### config.mk
export PLATFORM = ihp-sg13g2
export DESIGN_NAME = inst_fetch_queue
export DESIGN_NICKNAME = d
export VERILOG_FILES = /design/src/rtl/fetch_pkg.sv /design/src/rtl/fetch_fifo.sv /design/src/rtl/inst_fetch_queue.sv
export SDC_FILE = /design/constraint.sdc
export NUM_CORES = 1
export LEC_CHECK = 0
export ABC_AREA = 1
export BUFFER_PORTS_ARGS = -buffer_cell sg13g2_buf_4
export CORE_MARGIN = 30
export CORE_UTILIZATION = 35
export DETAILED_ROUTE_END_ITERATION = 10
export GPL_TIMING_DRIVEN = 0
export PLACE_DENSITY_LB_ADDON = 0.05
export SLEW_MARGIN = 20
export SYNTH_ARGS = -nofsm -noshare
export SYNTH_HDL_FRONTEND = slang
export SYNTH_SLANG_ARGS = --single-unit
### constraint.sdc
create_clock -name clk -period 2.85 [get_ports clk]
set_input_delay 0.285 -clock clk [delete_from_list [all_inputs] [get_ports clk]]
set_output_delay 0.285 -clock clk [all_outputs]
set_load 0.03 [all_outputs]
### src/rtl/fetch_pkg.sv
`default_nettype none
// ============================================================================
// Module      : fetch_pkg
// Description : Shared types and constants for the instruction fetch queue.
// Revision    : 1.0
// ============================================================================
package fetch_pkg;

    typedef enum logic [1:0] {
        ST_IDLE         = 2'd0,
        ST_WAIT         = 2'd1,
        ST_WAIT_DISCARD = 2'd2
    } fetch_state_t;

    localparam logic [31:0] INST_NOP         = 32'hffff_ffff;
    localparam logic [31:0] DEFAULT_RESET_PC = 32'h0000_0000;

endpackage
`default_nettype wire

### src/rtl/fetch_fifo.sv
`default_nettype none
// ============================================================================
// Module      : fetch_fifo
// Description : Synchronous FIFO of {pc, inst} pairs; clear beats push/pop.
// Revision    : 1.0
// ============================================================================
module fetch_fifo
    import fetch_pkg::*;
#(
    parameter int DEPTH = 4
) (
    input  logic                   clk,
    input  logic                   rst,
    input  logic                   i_push,
    input  logic                   i_pop,
    input  logic                   i_clear,
    input  logic [63:0]            i_data,
    output logic [$clog2(DEPTH):0] o_count,
    output logic [63:0]            o_head
);

    localparam int AW = $clog2(DEPTH);
    localparam int CW = AW + 1;
    localparam logic [CW-1:0] C_DEPTH = CW'(DEPTH);

    logic [63:0]   r_mem [DEPTH];
    logic [AW-1:0] r_rd_ptr;
    logic [AW-1:0] r_wr_ptr;
    logic [CW-1:0] r_count;

    logic w_push;
    logic w_pop;

    assign w_push = i_push && !i_clear;
    assign w_pop  = i_pop && !i_clear && (r_count != '0);

    always_ff @(posedge clk) begin
        if (rst || i_clear) begin
            r_rd_ptr <= '0;
            r_wr_ptr <= '0;
            r_count  <= '0;
        end else begin
            if (w_push) begin
                r_wr_ptr <= r_wr_ptr + 1'b1;
            end
            if (w_pop) begin
                r_rd_ptr <= r_rd_ptr + 1'b1;
            end
            case ({w_push, w_pop})
                2'b10:   r_count <= r_count + 1'b1;
                2'b01:   r_count <= r_count - 1'b1;
                default: r_count <= r_count;
            endcase
        end
    end

    // Storage needs no reset: an empty FIFO presents the NOP pattern instead.
    always_ff @(posedge clk) begin
        if (!rst && w_push) begin
            r_mem[r_wr_ptr] <= i_data;
        end
    end

    always_ff @(posedge clk) begin
        if (!rst && w_push && !i_pop) begin
            assert (r_count != C_DEPTH);
        end
    end

    assign o_count = r_count;
    assign o_head  = (r_count == '0) ? {INST_NOP, INST_NOP} : r_mem[r_rd_ptr];

endmodule
`default_nettype wire

### src/rtl/inst_fetch_queue.sv
`default_nettype none
// ============================================================================
// Module      : inst_fetch_queue
// Description : Sequential fetch with single outstanding request, jump flush
//               and a decode-side FIFO of {pc, inst}.
// Revision    : 1.0
// ============================================================================
module inst_fetch_queue
    import fetch_pkg::*;
#(
    parameter logic [31:0] RESET_PC = DEFAULT_RESET_PC,
    parameter int          DEPTH    = 4
) (
    input  logic        clk,
    input  logic        reset,
    output logic        inst_start,
    input  logic        inst_ready,
    output logic [31:0] i_addr,
    input  logic [31:0] inst,
    input  logic        inst_valid,
    input  logic        jump_valid,
    input  logic [31:0] jump_addr,
    input  logic        halt,
    output logic        id_valid,
    input  logic        id_ready,
    output logic [31:0] id_pc,
    output logic [31:0] id_inst
);

    localparam int CW = $clog2(DEPTH) + 1;
    localparam logic [CW-1:0] C_DEPTH = CW'(DEPTH);

    fetch_state_t  r_state;
    logic [31:0]   r_fetch_pc;
    logic [31:0]   r_req_pc;

    logic [CW-1:0] w_count;
    logic [63:0]   w_head;
    logic          w_accept;
    logic          w_push;
    logic          w_pop;

    assign inst_start = !reset && (r_state == ST_IDLE) && inst_ready && !halt
                        && !jump_valid && (w_count < C_DEPTH);
    assign w_accept   = inst_start && inst_ready;

    // A response coinciding with a jump belongs to the old stream: drop it.
    assign w_push     = (r_state == ST_WAIT) && inst_valid && !jump_valid;
    assign id_valid   = (w_count != '0) && !jump_valid;
    assign w_pop      = id_valid && id_ready;

    assign i_addr     = r_fetch_pc;
    assign id_pc      = w_head[63:32];
    assign id_inst    = w_head[31:0];

    always_ff @(posedge clk) begin
        if (reset) begin
            r_state    <= ST_IDLE;
            r_fetch_pc <= RESET_PC;
            r_req_pc   <= RESET_PC;
        end else begin
            if (jump_valid) begin
                r_fetch_pc <= jump_addr;
            end else if (w_accept) begin
                r_fetch_pc <= r_fetch_pc + 32'd4;
            end
            if (w_accept) begin
                r_req_pc <= r_fetch_pc;
            end
            case (r_state)
                ST_IDLE: begin
                    if (w_accept) begin
                        r_state <= ST_WAIT;
                    end
                end
                ST_WAIT: begin
                    if (inst_valid) begin
                        r_state <= ST_IDLE;
                    end else if (jump_valid) begin
                        r_state <= ST_WAIT_DISCARD;
                    end
                end
                ST_WAIT_DISCARD: begin
                    if (inst_valid) begin
                        r_state <= ST_IDLE;
                    end
                end
                default: r_state <= ST_IDLE;
            endcase
        end
    end

    fetch_fifo #(
        .DEPTH (DEPTH)
    ) u_fifo (
        .clk     (clk),
        .rst     (reset),
        .i_push  (w_push),
        .i_pop   (w_pop),
        .i_clear (jump_valid),
        .i_data  ({r_req_pc, inst}),
        .o_count (w_count),
        .o_head  (w_head)
    );

endmodule
`default_nettype wire

After elaboration in Yosys (flattened, before gate mapping)
Memory sizes are Yosys's and may differ from the RTL's. A register that Yosys moved wholly into a read port is not among the register bits.
Cells that the tools add are included.

cells by class
  $add $sub $neg = 5
  magnitude comparators = 1
  reductions and logical operators = 24
  mux-type cells = 13
  equality and inequality tests = 7

operators with widths
  cell                                                count
  2-to-1 mux 32 bit                                   2
  2-to-1 mux 64 bit                                   1
  adder 32 x 3 -> 32 bit (second input constant)      1
  logical AND 1 bit                                   14
  2-to-1 mux 2 bit                                    6
  case mux 2 bit (3 select lines)                     1
  case mux 3 bit (2 select lines)                     1
  adder 2 x 1 -> 2 bit (second input constant)        2
  == test 2 x 1 -> 1 bit (second input constant)      2
  == test 2 bit (second input constant)               2
  != test 2 bit (second input constant)               2
  nonzero test 2 bit                                  2
  adder 3 x 1 -> 3 bit (second input constant)        1
  logical NOT 1 bit                                   3
  logical NOT 3 bit                                   1
  less-than comparator 3 bit (second input constant)  1
  != test 3 bit (second input constant)               1
  AND reduction 3 bit                                 1
  nonzero test 3 bit                                  1
  subtractor 3 x 1 -> 3 bit (second input constant)   1
  logical NOT 2 bit                                   1
  2-to-1 mux 1 bit                                    2
  logical OR 1 bit                                    1

storage, ports and cells
  bits of input ports = 71
  register bits = 73
  memories = 1
  memory bits (writable) = 256

memory list
  name          depth  bits a word  rd ports  clocked after memory_dff  wr ports  line              RTL
  u_fifo.r_mem  4      64           1         1                         1         fetch_fifo.sv:26  logic [63:0] r_mem [DEPTH];

Depth between registers and ports, before layout
  word-level depth = 9
  mapped depth = 15

Cells and area by module
From an unflattened synthesis, not the netlist that was laid out.

unflattened totals
  cells, all modules = 1,773
  area, all modules = 30,290.3 um2

modules (own cells, without submodules)
  module            cells each  sequential area each (um2)  area each (um2)  instances
  fetch_fifo        1,391       12,982.0                    24,360.1         1
  inst_fetch_queue  382         3,233.3                     5,930.2          1

Least setup slack after synthesis
OpenSTA, ideal clock, no wires.

  kind = register to register
  start point = reg r_fetch_pc[2], in the netlist i_addr[2]
  end point = reg r_fetch_pc[29], in the netlist i_addr[29]
  slack = 0.506 ns
  buffers on the path = 0
  setup time = 0.125 ns
  stages on the path, launching flop included = 16
  arrival time = 2.219 ns
  period minus slack after synthesis = 2.344 ns
  data required time = 2.725 ns
  cells stage by stage = dfrbpq_1 nand2_2 nor3_2 nand4_1 nor3_2 nand4_1 nor3_2 nand4_1 nor3_2 nand4_1 nor3_2 nand3_1 nand2b_2 nand2_2 nand2_2 a21oi_2

on the way
  cells in the longest elaborated chain, start to end = 3

RTL lines
  item                    line                    RTL
  from (decl)             inst_fetch_queue.sv:34  logic [31:0] r_fetch_pc;
  from (signal assigned)  inst_fetch_queue.sv:63  r_fetch_pc <= jump_addr;
  from (signal assigned)  inst_fetch_queue.sv:65  r_fetch_pc <= r_fetch_pc + 32'd4;
  adder 32 x 3 -> 32 bit  inst_fetch_queue.sv:65
  2-to-1 mux 32 bit       inst_fetch_queue.sv:64  end else if (w_accept) begin
  2-to-1 mux 32 bit       inst_fetch_queue.sv:62  if (jump_valid) begin

Every way passes these cells. The select of a mux whose other input is x is not followed.
A chain may end at the register's enable or synchronous reset.

Worst setup path in the final report
  start point = reg r_fetch_pc[2], in the netlist i_addr[2]
  end point = reg r_fetch_pc[31], in the netlist i_addr[31]

Same word-level chain as after synthesis.

==> summary.md <==
Switching share of power: 15.5%. The die covers 118000 µm². For this design the static power due to leakage is 2840 nW. The average cell area after synthesis works out to 16.1 µm². The shortest period the worst path allows is 2.58 ns, and the number of synthesis warnings is 1.

Startpoint-to-endpoint class of the critical path: reg -> reg. The total length of routed wires came out at 73100 µm. The run gives 3 as the level count of the clock H-tree. The final count of hold timing violations was 0. The final count of pins violating max slew is 0, and the number of antenna violations at the first check in global routing is 0.

The worst-case IR drop observed on VDD is 7.82 mV. The aggregate global-route resource usage is 7.98%, and the number of input and output port buffers inserted is 167. After the first detailed-routing iteration, the DRC count stood at 617. The synthesized design contains 331 register bits. Walking the worst path, the cells encountered are nand2_2 > nor3_2 > nand4_1 > buf_2 > nor3_2 > nand4_1 > buf_2 > nor3_2 > nand4_1 > nor3_2 > nand4_1 > buf_2 > nor3_2 > nand4_1 > buf_2 > nand2_1 > nand2_1 > nand2_1 > a21oi_1. Counting tap cells, the placed design contains a total of 2364 instances.

The post-place setup slack is -0.0644 ns. After detailed routing, the Metal4 layer carries 1860 µm of wire. Setup violations remaining at the end of the flow were counted as 0. Overall power consumption after layout is estimated at 11.3 mW. Hold is met by 0.182 ns.

In this run the remaining antenna-violating nets after routing total 0. The maximum buffer depth of the clock tree was 3. TritonCTS built the clock tree. The tools report the tap cell instance count as 0. For the number of max-cap violations, the log shows 0. The fraction of layout instances using a drive strength above 1 is 10.2%.

For the number of global-route vias before repair, the log shows 14.1k. Setup slack closes at 0.270 ns. For the maximum frequency from static timing analysis, the log shows 388 MHz. The longest individual stage delay on the worst path is 0.27 ns. Category of the worst setup path capture point: a register. The number of different library cells used by synthesis comes to 29. For this design the ratio of total power to cell area is 308 nW/µm².

In this run, the combinational gates consume 3.3% of the power. The signal arrival time at the worst endpoint came out at 2.73 ns. The placeable core region was 79100 µm². The run gives 13.4k as the total via count in the routed design.

Setup repair after global routing left no endpoint under its margin. For the clock sink count, the log shows 331. After legalization and detailed placement, the total HPWL measured 57300 µm. Later-pin clock latency in the skew report: 0.28 ns.

The clock arrives with 0.00854 ns of skew. Summing every instance area after synthesis gives 28000 µm². For this run, the detailed router's first-pass iteration total came to 5. In this run, CTS created clock tree buffers numbering 51. The net count of the finished layout is 2496. Once the floorplan was initialized, standard cells occupied 35.5% of the core. Together, buffers and inverters on the worst path number 4.

Data on the critical path is required at its endpoint by 3.00 ns. The path class of the lowest-slack min-delay path is in -> reg. The largest net degree at the start of global routing is 9, and the post-cts sizing count is 0. Commonest non-fill, non-tap cell in the layout: sg13g2_o21ai_1. The number of ports placed on the die boundary is 169. Summed over all nets, the switching power comes to 1.74 mW. Broken down by cell family, the worst path's largest delay share belongs to simple AND/OR/NAND/NOR gates. The number of cells produced by synthesis was 1739; the proportion of synthesized chip area in sequential cells was 57.8%.

The number of antenna diodes in the final layout is 0. Internal power comes to 9.51 mW. The slew of the pin with the lowest slew margin was 0.356 ns. The slowest stage cell on the critical path is sg13g2_dfrbpq_1. In the layout the commonest cells are sg13g2_o21ai_1, sg13g2_dfrbpq_1, sg13g2_tiehi. The routed design uses 34500 µm of Metal3 wire. The run finished with clean final reports.

The number of max-fanout violations in the final report was 0. Dividing the detail-routed via count by the number of cells gives 5.53. Registers are responsible for 57.3% of the overall power.

Dividing the detail-routed wire length by the instance count gives 30.1 µm. The first global-routing pass estimated 106000 µm of wire. STA classifies the critical path startpoint as a register. Counting the fill cells in the layout gives 4817. The detailed router put a total of 36600 µm of wire on Metal2.

The area growth from synthesis to layout is 30.1%. The worst pin sits at a relative slew slack of 85.8%. Of all nets on the critical path, the largest fanout is 6.

Routability-driven placement finished with a final weighted congestion of 0.517. The number of standard cells in the final layout excluding fillers came out at 2430. Global routing finished with a remaining overflow of 0. Clock-pin slew on the worst setup and hold paths: 0.02 ns.

For the share of power burned in the clock network, the log shows 39.4%. In this run the core area contains 74 standard-cell rows. Die width: 343 µm. The root buffer cell is sg13g2_buf_16. The die boundary height came out at 343 µm. Share of the clock period used by the worst path: 90.5%. After detailed routing, the number of remaining DRC violations is 0.
## final timing paths
check,startpoint,end,slack [ns],cells after the start
worst min-delay path,reset,i_addr[11],0.18,2
worst max register to register,i_addr[2],i_addr[31],0.27,19
worst min register to register,u_fifo.r_mem[2][41],u_fifo.r_mem[2][41],0.28,2
worst max-delay path,i_addr[2],i_addr[31],0.27,19
## through the flow
| step | utilization, % | setup TNS (ns) | area, µm² |
|---|---|---|---|
| after floorplan | - | 0 | 30400 |
| after global placement | 41.6 | -0.0689 | 32900 |
| after detailed placement | 42.7 | -0.112 | 33800 |
| after CTS | 46.1 | 0 | 36400 |
| after global routing | 46.1 | 0 | 36500 |
| final | 46.1 | 0 | 36500 |
## power by group through the flow
stage | registers, mW | logic [mW] | clock network [mW]
6_report | 6.45 | 0.372 | 4.43
5_1_grt | 6.45 | 0.416 | 4.65
4_1_cts | 6.45 | 0.370 | 4.48
3_5_place_dp | 6.50 | 0.369 | 0
3_3_place_gp | 6.50 | 0.355 | 0
2_1_floorplan | 6.51 | 0.187 | 0
## logic make-up after synthesis
group                  after synthesis  synth area share, %
AO/OA/AOI/OAI                      717                 24.3
XOR/XNOR                             5                0.259
buffers and inverters              307                 7.19
flip-flops                         331                 57.8
other                                1               0.0259
AND/OR/NAND/NOR                    378                 10.4
## synthesized netlist by cell type (all sizes together)
master         n  area (µm²)
o21ai        422        3830
dfrbpq       331       16200
nand2        290        2120
a21oi        200        1820
inv          173         949
buf          133        1050
a21o          65         826
a22oi         28         304
nand3         26         236
nor2          26         189
nor3          14         163
nand2b        11         105
nand4          7        76.2
xor2           3        43.5
a221oi         2        29.0
nor2b          2        18.1
xnor2          2        29.0
dlygate4sd2    1        14.5
nand3b         1        12.7
or2            1        9.07
tiehi          1        7.26
## worst register-to-register path, stage delays in order (launching register included)
cell and delay (ns):
sg13g2_dfrbpq_1 0.27, sg13g2_nand2_2 0.11, sg13g2_nor3_2 0.18, sg13g2_nand4_1 0.15, sg13g2_buf_2 0.12, sg13g2_nor3_2 0.09, sg13g2_nand4_1 0.10, sg13g2_buf_2 0.11
sg13g2_nor3_2 0.10, sg13g2_nand4_1 0.23, sg13g2_nor3_2 0.14, sg13g2_nand4_1 0.11, sg13g2_buf_2 0.12, sg13g2_nor3_2 0.13, sg13g2_nand4_1 0.13, sg13g2_buf_2 0.11
sg13g2_nand2_1 0.08, sg13g2_nand2_1 0.07, sg13g2_nand2_1 0.04, sg13g2_a21oi_1 0.05
## flip-flops by register name, summed over array words and instances (netlist names), named ones only
register,flops
r_req_pc,32
r_state,2
u_fifo.r_wr_ptr,2
u_fifo.r_rd_ptr,2
i_addr,32
u_fifo.r_mem,256
u_fifo.o_count,3
## metal layers
metal   GRT usage, %  share of wire, %
Metal2          18.6                50
Metal3          13.6                47
Metal4         0.155               2.5
Metal5             0             0.053
## cell type report
cell class / instances / area, µm² / area share [%]
Buffer: 134 / 1070 / 2.93
Tie cell: 331 / 2400 / 6.58
Multi-Input combinational cell: 1100 / 9810 / 26.9
Sequential cell: 331 / 16200 / 44.4
Inverter: 173 / 949 / 2.60
Timing Repair Buffer: 303 / 3420 / 9.37
Clock buffer: 58 / 2630 / 7.21
## what timing repair did
item / in CTS / in global routing
hold buffers: 0 / 0
pin swaps: 1 / 1
setup buffers: 2 / 6
endpoints found under the setup margin: 2 / 6
Note: power is estimated with default switching activity, not from simulation.
